===== config.mk =====
export PLATFORM = asap7
export DESIGN_NAME = quad_step_decoder
export DESIGN_NICKNAME = d
export VERILOG_FILES = /design/src/rtl/quad_step_decoder.sv
export SDC_FILE = /design/constraint.sdc
export NUM_CORES = 1
export LEC_CHECK = 0
export ABC_AREA = 1
export BUFFER_PORTS_ARGS = -buffer_cell BUFx2_ASAP7_75t_R
export CAP_MARGIN = 5
export CORE_MARGIN = 1
export CORE_UTILIZATION = 45
export CORNER = BC
export CTS_BUF_LIST = BUFx4_ASAP7_75t_R BUFx8_ASAP7_75t_R
export CTS_CLUSTER_SIZE = 8
export DETAILED_ROUTE_END_ITERATION = 8
export GPL_TIMING_DRIVEN = 0
export PLACE_DENSITY = 0.7
export SKIP_CTS_REPAIR_TIMING = 1
export SLEW_MARGIN = 20
export SYNTH_ARGS = -nofsm -noshare
export SYNTH_HDL_FRONTEND = slang
export SYNTH_SLANG_ARGS = --single-unit
export TNS_END_PERCENT = 5

===== constraint.sdc =====
# times in ps, capacitances in fF
create_clock -name CLK -period 460 [get_ports CLK]
set_clock_uncertainty 15 [all_clocks]
set_input_delay 92 -clock CLK [delete_from_list [all_inputs] [get_ports CLK]]
set_output_delay 92 -clock CLK [all_outputs]
set_load 0.5 [all_outputs]

===== src/rtl/quad_step_decoder.sv =====
// quad_step_decoder
//   Quadrature encoder front end. Synchronises A/B/IDX, decodes Gray-code
//   phase transitions into up/down/hold/clear commands for a counter and
//   keeps a local position count in step with those commands.
//
//   Optional feature macro: GLITCH_FILTER_EN
//     When defined, each synced channel passes through a stability filter
//     that only follows a new level after FILT consecutive differing cycles.
//
// Ports
//   CLK      in   clock, posedge
//   RST      in   asynchronous active-high reset
//   A, B     in   encoder channels (asynchronous)
//   IDX      in   encoder index (asynchronous), rising edge clears position
//   EN       in   count enable (CLK domain)
//   err_clr  in   clears sticky err
//   s        out  command: 0 up, 1 down, 2 hold, 3 clear
//   step     out  one-cycle pulse on up/down
//   dir      out  last step direction (0 up, 1 down)
//   err      out  sticky illegal-transition flag
//   pos      out  position count, modulo 2^n
module quad_step_decoder #(
    parameter int unsigned n    = 16,
    parameter int unsigned FILT = 4
) (
    input  logic         CLK,
    input  logic         RST,
    input  logic         A,
    input  logic         B,
    input  logic         IDX,
    input  logic         EN,
    input  logic         err_clr,
    output logic [1:0]   s,
    output logic         step,
    output logic         dir,
    output logic         err,
    output logic [n-1:0] pos
);

    localparam logic [1:0] S_UP    = 2'd0;
    localparam logic [1:0] S_DOWN  = 2'd1;
    localparam logic [1:0] S_HOLD  = 2'd2;
    localparam logic [1:0] S_CLEAR = 2'd3;

    if (FILT < 2) begin : g_filt_range
        $error("quad_step_decoder: FILT must be >= 2");
    end

    // Two-flop synchroniser, bit order {A, B, IDX}
    logic [2:0] sync1_q, sync1_d;
    logic [2:0] sync2_q, sync2_d;
    logic [2:0] clean_c;

    always_comb begin
        sync1_d = {A, B, IDX};
        sync2_d = sync1_q;
    end

    always_ff @(posedge CLK or posedge RST) begin
        if (RST) begin
            sync1_q <= '0;
            sync2_q <= '0;
        end else begin
            sync1_q <= sync1_d;
            sync2_q <= sync2_d;
        end
    end

`ifdef GLITCH_FILTER_EN
    localparam int unsigned CNT_W = $clog2(FILT + 1);

    logic [2:0]            filt_q, filt_d;
    logic [2:0][CNT_W-1:0] cnt_q, cnt_d;

    // Filtered level follows the synced level only after FILT differing cycles
    always_comb begin
        filt_d = filt_q;
        cnt_d  = cnt_q;
        for (int ch = 0; ch < 3; ch++) begin
            if (sync2_q[ch] != filt_q[ch]) begin
                if (cnt_q[ch] == CNT_W'(FILT - 1)) begin
                    filt_d[ch] = sync2_q[ch];
                    cnt_d[ch]  = '0;
                end else begin
                    cnt_d[ch] = cnt_q[ch] + CNT_W'(1);
                end
            end else begin
                cnt_d[ch] = '0;
            end
        end
    end

    always_ff @(posedge CLK or posedge RST) begin
        if (RST) begin
            filt_q <= '0;
            cnt_q  <= '0;
        end else begin
            filt_q <= filt_d;
            cnt_q  <= cnt_d;
        end
    end

    assign clean_c = filt_q;
`else
    assign clean_c = sync2_q;
`endif

    // Position of a phase in the forward Gray sequence 00,01,11,10
    function automatic logic [1:0] gray_pos(input logic [1:0] ph);
        return {ph[1], ph[1] ^ ph[0]};
    endfunction

    logic [1:0]   phase_c;
    logic         idx_c;
    logic [1:0]   delta_c;
    logic         idx_rise_c;

    logic [1:0]   prev_phase_q, prev_phase_d;
    logic         idx_prev_q, idx_prev_d;
    logic         primed_q, primed_d;
    logic [1:0]   s_q, s_d;
    logic         step_q, step_d;
    logic         dir_q, dir_d;
    logic         err_q, err_d;
    logic [n-1:0] pos_q, pos_d;

    assign phase_c    = clean_c[2:1];
    assign idx_c      = clean_c[0];
    // 1 = forward, 3 = reverse, 2 = both bits changed, 0 = no change
    assign delta_c    = 2'(gray_pos(phase_c) - gray_pos(prev_phase_q));
    assign idx_rise_c = idx_c & ~idx_prev_q;

    // Command decode; index clear outranks a coincident step
    always_comb begin
        s_d          = S_HOLD;
        step_d       = 1'b0;
        dir_d        = dir_q;
        err_d        = err_q & ~err_clr;
        pos_d        = pos_q;
        prev_phase_d = phase_c;
        idx_prev_d   = idx_c;
        primed_d     = 1'b1;

        if (primed_q) begin
            if (delta_c == 2'd2) begin
                err_d = 1'b1;
            end
            if (EN) begin
                if (idx_rise_c) begin
                    s_d   = S_CLEAR;
                    pos_d = '0;
                end else if (delta_c == 2'd1) begin
                    s_d    = S_UP;
                    step_d = 1'b1;
                    dir_d  = 1'b0;
                    pos_d  = pos_q + n'(1);
                end else if (delta_c == 2'd3) begin
                    s_d    = S_DOWN;
                    step_d = 1'b1;
                    dir_d  = 1'b1;
                    pos_d  = pos_q - n'(1);
                end
            end
        end
    end

    always_ff @(posedge CLK or posedge RST) begin
        if (RST) begin
            s_q          <= S_HOLD;
            step_q       <= 1'b0;
            dir_q        <= 1'b0;
            err_q        <= 1'b0;
            pos_q        <= '0;
            prev_phase_q <= '0;
            idx_prev_q   <= 1'b0;
            primed_q     <= 1'b0;
        end else begin
            s_q          <= s_d;
            step_q       <= step_d;
            dir_q        <= dir_d;
            err_q        <= err_d;
            pos_q        <= pos_d;
            prev_phase_q <= prev_phase_d;
            idx_prev_q   <= idx_prev_d;
            primed_q     <= primed_d;
        end
    end

    assign s    = s_q;
    assign step = step_q;
    assign dir  = dir_q;
    assign err  = err_q;
    assign pos  = pos_q;

endmodule


; ---- Word-level counts from Yosys, hierarchy flattened
; Index checks and enable logic that the tools add are counted.
; Widths: inputs -> output; s select.
[classes]
addsub = 3
eq_ne = 3
n_mux = 17
bitwise_logic = 7
reduce_logical = 4
[ops]
columns = cell, n
row1 = $mux 16, 3
row2 = $add 16x1->16 const B, 1
row3 = $sub 16x1->16 const B, 1
row4 = $mux 2, 5
row5 = $mux 1, 9
row6 = $eq 2x2->1 const B, 2
row7 = $reduce_and 4->1, 1
row8 = $not 1->1, 3
row9 = $reduce_and 3->1, 1
row10 = $reduce_bool 3->1, 1
row11 = $and 1x1->1, 2
row12 = $eq 2x1->1 const B, 1
row13 = $reduce_bool 2->1, 1
row14 = $sub 2x2->2, 1
row15 = $xor 1x1->1, 2
[word_totals]
register_bits = 31
input_bits = 7
output_inout_bits = 21

; ---- Depth between registers and ports, before layout
; Gate-level depths: netlist of the first run.
[logic_depth]
depth_word = 8
depth_mapped = 13

; ---- Worst setup path before layout of the first run
; OpenSTA, ideal clock, no wires.
[synth_timing]
kind = register to register
startpoint = register prev_phase_q[1]
endpoint = register pos_q[10] (netlist: pos[10])
setup_ps = 15.1
arrival_ps = 267.8
path_slack_ps = 162.2
path_stages_with_launch = 14
n_path_buf = 0
period_less_slack_ps = 297.8
path_cell_list = DFFASRHQNx1 > XOR2x2 > XOR2x2 > OAI21x1 > FAx1 > INVx1 > OAI21x1 > NOR2x1 > NAND2x1 > AOI21x1 > INVx1 > NAND2x1 > AND2x2 > OAI21x1
[synth_between]
elab_chain_cells = 5
word_cells_on_any_way = 8
cone_classes = add/sub (1) / eq/ne (2) / mux (2) / bitwise (1) / reduce/logical (2)
[synth_rtl]
columns = item, line
row1 = start: declaration, 118  ; logic [1:0] prev_phase_q, prev_phase_d;
row2 = start signal: assignment, 183  ; prev_phase_q <= prev_phase_d;
row3 = $xor 1x1->1, 110  ; return {ph[1], ph[1] ^ ph[0]};
row4 = $sub 2x2->2 *, 130  ; assign delta_c = 2'(gray_pos(phase_c) - gray_pos(prev_phase_q));
row5 = $eq 2x1->1 or $eq 2x2->1 (tied branches), "152, 157"
row6 = $reduce_bool 3->1 (no line) or $mux 16 (tied branches), --
row7 = $reduce_and 3->1 (no line) or $mux 16 (tied branches), --
row8 = end signal: assignment, 182  ; pos_q <= pos_d;
row9 = end: declaration, 125  ; logic [n-1:0] pos_q, pos_d;
; Every way passes the cells marked *; elsewhere a longest branch is shown, timed or not.
; A chain may end at the register's enable or synchronous reset.

; ---- Worst setup path in the final report of the first run
; Ends and elaborated chain as after synthesis.

==> run summary, run 1 <==
Total Wirelength = 556 µm
leakage dissipation = 19.0 nW
Worst-Skew Late Latency = 42 ps
die span in x = 10.5 µm
reg-to-reg startpoint = prev_phase_q[1]$_DFF_PP0_
Layout area overhead = 18.3%
antenna fix cells = 0
Syn Inst Count = 245
core area = 70.5 µm²
syn avg cell area = 0.132 µm²
setup ws final = 136 ps
critical path arrival = 338 ps
vias in the first global route = 2027
CP max-delay cell = DFFASRHQNx1
I/O pin cnt = 28
register area = 11.8 µm²
Synth Flop Type = DFFASRHQNx1
Remaining DRCs = 0
most frequent CP cell = OAI21x1
first-pass GRT wire length = 907 µm
area leader, netlist = DFFASRHQNx1
worst-path fanout max = 6
net switching power = 0.000361 W
Die ar. = 110 µm²
sequential power share = 21.4%
Fin Setup TNS = 0 ps
Worst slew margin = 39.7%
Crit path depth = 13
Max Freq = 3.09 GHz
via count = 2159
Core Util, Final = 54.3%
Tcrit/Tclk final = 70.4%
CP endpoint = pos[10]$_DFFE_PP0P_
pin count of the biggest net entering global routing = 32
CP peak stage delay = 55 ps
H-tree Lvls = 2
CTS Buffer Depth = 2
commonest cells in the synthesized netlist = INVx1 (50), DFFASRHQNx1 (31), OAI21x1 (28)
register area share after synthesis = 36.3%
fill cell count = 390
post-synth top area share = 36.3%
PortBufs = 27
worst setup path startpoint = prev_phase_q[1]$_DFF_PP0_
RSZ-0062 raised after global routing = false
TritonRoute pass-1 iters = 3
synthesized area = 32.4 µm²
Setup WS pre-CTS = 140 ps
WP buf/inv = 2
Detail Route Antenna Nets = 0
GRT Total Usage = 6.46%
Net Sw Frac = 49.7%
reg-to-reg endpoint = pos[10]$_DFFE_PP0P_
placed cell count = 365
HPWL after DPL = 431 µm
count of final max-slew check failures = 0
reg2reg path depth = 13
CP Cell Sequence = XOR2x2, XOR2x2, OAI21x1, FAx1, INVx1, OAI21x1, NOR2x1, NAND2x1, AOI21x1, INVx1, NAND2x1, AND2x2, OAI21x1
hold_ws = 16.1 ps
GR Overflow Total = 0
share of layout cells above drive strength 1 = 26.4%
DR iter-0 viols = 35
R2R setup slack = 136 ps
min Tclk post-route = 324 ps
maximum vdd drop = 3.67 mV
top-count cell post-synth = INVx1
TritonCTS Buffers = 5
CTS Root Cell = BUFx4
Synth area leaders = DFFASRHQNx1 (36%), OAI21x1 (10%), XOR2x2 (9.4%)
Clock Sinks = 31
run status = complete, no violations
Hold Fails Final Rpt = 0
Clk pwr share = 10.2%
Cell Pwr Density = 19000 nW/µm²
Pint = 0.000365 W
ys async rst share = 100%
Starting Density = 45.9%
Routed WL per cell = 1.49 µm
flops & latches, synth = 31
Comb power frac = 68.4%
final setup vio count = 0
WS Path Type = flip-flop to flip-flop
Clock transition at path regs = 18 ps
CTS tree = built
# rows = 31
max cap viols = 0
yosys warns = 1
layout net count = 318
crit end category = flip-flop
CP Data Required Time = 474 ps
Die Y = 10.5 µm
critical path launch point type = flip-flop
vias per cell = 5.79
post-route insts no fill = 373
Final GP Congestion = 0.547
post-synth cell types = 28
Crit path max-delay family = XOR/XNOR gates
Worst Hold Class = flip-flop to flip-flop
area occupied by multi-input gates = 18.0 µm²
Tightest Pin Transition = 193 ps
## cells in the final DEF (no fill, tap or decap), drive strengths merged
cell type and instances:
INV 53, BUF 37, TIEHI 32, DFFASRHQN 31, OAI21 28, NAND2 28, XOR2 20, AO21 16
AOI21 14, NOR2 13, AND2 11, AO32 5, OAI22 4, NAND3 3, OA21 3, XNOR2 3
OR2 2, AND3 2, OR3 2, NOR3 1, AND4 1, AOI211 1, FA 1
## registers in the layout, summed over array words and instances, names as in the netlist
signal / count
s: 2
dir: 1
err: 1
clean_c: 3
prev_phase_q: 2
sync1_q: 3
step: 1
idx_prev_q: 1
pos: 16
primed_q: 1
## cell type report
type,count,area share [%]
tie,32,3.65
sequential,31,30.7
buffer,5,1.14
tap,62,4.72
inverter,50,5.71
clock inverter,3,0.723
timing repair buffer,27,5.14
multi-input combinational,158,46.9
clock buffer,5,1.33
## stage by stage
stage / area, µm² / total power (W)
global route: 38.3 / 0.000756
detailed placement: 37.5 / 0.000656
floorplan: 33.8 / 0.000591
CTS: 38.3 / 0.000730
global placement: 37.5 / 0.000652
finish: 38.3 / 0.000726
## layer usage
| layer | wire length (µm) | up-vias | GRT usage [%] |
|---|---|---|---|
| M1 | - | 866 | - |
| M2 | 227 | 1190 | 14.9 |
| M3 | 265 | 87 | 12.3 |
| M4 | 47 | 16 | 2.06 |
| M5 | 16 | 0 | 2.37 |
| M6 | 0 | 0 | 0 |
| M7 | 0 | - | 0 |
## how the worst min path moves through the flow
stage	to	depth (start not counted)	slack, ps	from
global placement	clean_c[0]$_DFF_PP0_	1	16	sync1_q[0]$_DFF_PP0_
floorplan	clean_c[0]$_DFF_PP0_	1	16	sync1_q[0]$_DFF_PP0_
global route	clean_c[0]$_DFF_PP0_	1	17	sync1_q[0]$_DFF_PP0_
detailed placement	clean_c[2]$_DFF_PP0_	1	16	sync1_q[2]$_DFF_PP0_
CTS	clean_c[2]$_DFF_PP0_	1	16	sync1_q[2]$_DFF_PP0_
finish	clean_c[0]$_DFF_PP0_	1	16	sync1_q[0]$_DFF_PP0_
## power by group through the flow
stage | combinational [W] | clock, W | sequential, W
2_1_floorplan | 0.000436 | 0 | 0.000154
3_3_place_gp | 0.000494 | 0 | 0.000158
3_5_place_dp | 0.000497 | 0 | 0.000159
4_1_cts | 0.000498 | 0.0000756 | 0.000156
5_1_grt | 0.000519 | 0.0000785 | 0.000158
6_report | 0.000497 | 0.0000740 | 0.000156
## kinds of logic (layout without fill, tap and decap cells)
group	after synthesis	after routing	synth area share [%]
XOR/XNOR	23	23	11.5
AND/OR/NAND/NOR	63	63	18.9
AO/OA/AOI/OAI	71	71	24.5
buffers and inverters	55	90	8.10
adder cells (fa/ha/maj)	1	1	0.630
flip-flops	31	31	36.3
other	1	32	0.135
Power figures use the tool's default switching activity.
==> inputs of run 2 (changes only) <==
==> constraint.sdc (replaced) <==
# times in ps, capacitances in fF
create_clock -name CLK -period 334 [get_ports CLK]
set_clock_uncertainty 15 [all_clocks]
set_input_delay 66.8 -clock CLK [delete_from_list [all_inputs] [get_ports CLK]]
set_output_delay 66.8 -clock CLK [all_outputs]
set_load 0.5 [all_outputs]
==> run 2 against run 1 <==
Sequential share of layout area shrank 0.14 points. Routed wire length grew 0.18%. Final cell count grew 0.54%. Via count grew 0.37%. Critical path type unchanged. Critical endpoint unchanged. Core utilization grew 0.25 points. Non-clock buffer count grew 2. Highest routed layer unchanged.
==> run summary, run 2 (same netlist as run 1, synthesis figures left out) <==
Detail Route Antenna Nets = 0
share of layout cells above drive strength 1 = 26.8%
most frequent CP cell = OAI21x1
DR iter-0 viols = 43
area occupied by multi-input gates = 18.0 µm²
TritonCTS Buffers = 5
crit end category = flip-flop
overall power = 0.00100 W
Routed WL per cell = 1.49 µm
count of final max-slew check failures = 0
most common cell after layout, fill and taps aside = INVx1
worst setup path startpoint = clean_c[2]$_DFF_PP0_
CP max-delay cell = DFFASRHQNx1
via count = 2167
Total Wirelength = 557 µm
Tightest Pin Transition = 193 ps
Worst Hold Class = input pin to flip-flop
maximum vdd drop = 5.03 mV
CP Data Required Time = 348 ps
Worst Hold Launch = A
H-tree Lvls = 2
R2R setup slack = 11 ps
# rows = 31
max cap viols = 0
most frequent cells in the layout = INVx1 (50), TIEHIx1 (32), BUFx2 (31), DFFASRHQNx1 (31), OAI21x1 (28)
Fin Setup TNS = 0 ps
Remaining DRCs = 0
WP buf/inv = 2
Layout area overhead = 18.8%
TritonRoute pass-1 iters = 2
Core Util, Final = 54.6%
setup ws final = 10.6 ps
final setup vio count = 0
Die ar. = 110 µm²
CP Cell Sequence = XOR2x2, XOR2x2, OAI21x1, FAx1, INVx1, OAI21x1, NOR2x1, NAND2x1, AOI21x1, INVx1, NAND2x1, AND2x2, OAI21x1
leakage dissipation = 19.2 nW
layout net count = 320
max FFs per register = 16
CTS Root Cell = BUFx4
Worst slew margin = 39.8%
register area = 11.8 µm²
I/O pin cnt = 28
Setup WS pre-CTS = 13.7 ps
critical path launch point type = flip-flop
GR Overflow Total = 0
Final GP Congestion = 0.547
PortBufs = 27
critical path arrival = 337 ps
worst-path fanout max = 6
Max Freq = 3.09 GHz
Crit path max-delay family = XOR/XNOR gates
Starting Density = 45.9%
Cell Pwr Density = 26000 nW/µm²
CTS Buffer Depth = 2
core area = 70.5 µm²
reg-to-reg startpoint = clean_c[2]$_DFF_PP0_
Clock transition at path regs = 18 ps
pin count of the biggest net entering global routing = 32
Worst-Skew Late Latency = 42 ps
first-pass GRT wire length = 907 µm
min Tclk post-route = 323 ps
run status = complete, no violations
Clock Sinks = 31
antenna fix cells = 0
WS Path Type = flip-flop to flip-flop
Hold Fails Final Rpt = 0
fill cell count = 389
vias in the first global route = 2027
Tcrit/Tclk final = 96.8%
die span in x = 10.5 µm
CP peak stage delay = 60 ps
RSZ-0062 raised after global routing = false
vias per cell = 5.78
HPWL after DPL = 431 µm
CTS tree = built
Die Y = 10.5 µm
GRT Total Usage = 6.46%
## run 2: final timing paths
path                                        endpoint  cells past startpoint
worst max-delay path             pos[10]$_DFFE_PP0P_                     13
worst min-delay path            sync1_q[2]$_DFF_PP0_                      1
worst max register to register   pos[10]$_DFFE_PP0P_                     13
worst min register to register  clean_c[0]$_DFF_PP0_                      1
max in group asynchronous             s[1]$_DFF_PP1_                      2
min in group asynchronous       sync1_q[0]$_DFF_PP0_                      2
## run 2: layout make-up
class	count	share of cell area, %
multi-input cells	158	46.7
repair buffers	29	5.57
flip-flops and latches	31	30.5
well taps	62	4.70
tie cells	32	3.64
plain buffers	5	1.14
inverters	50	5.68
clock buffers	5	1.33
clock inverters	3	0.720
## run 2: per-stage QoR
stage	std cells	cell area, µm²	hold WS, ps
2_1_floorplan	276	33.8	15.8
3_3_place_gp	365	37.5	15.9
3_5_place_dp	365	37.5	16.1
4_1_cts	373	38.3	6.25
5_1_grt	375	38.5	4.93
6_report	375	38.5	6.37
## run 2: report_power, final
| group | internal [W] | switching (W) | total, W |
|---|---|---|---|
| Combinational | 0.000289 | 0.000395 | 0.000684 |
| Sequential | 0.000172 | 0.0000422 | 0.000214 |
| Clock | 0.0000421 | 0.0000597 | 0.000102 |
## run 2: layer usage
metal,up-vias,wire (µm),part of all wire (%),GRT usage [%]
M7,-,0,0,0
M6,0,0,0,0
M5,0,16,2.9,2.37
M4,16,47,8.4,2.06
M3,92,265,48,12.3
M2,1189,227,41,14.9
M1,870,-,-,-
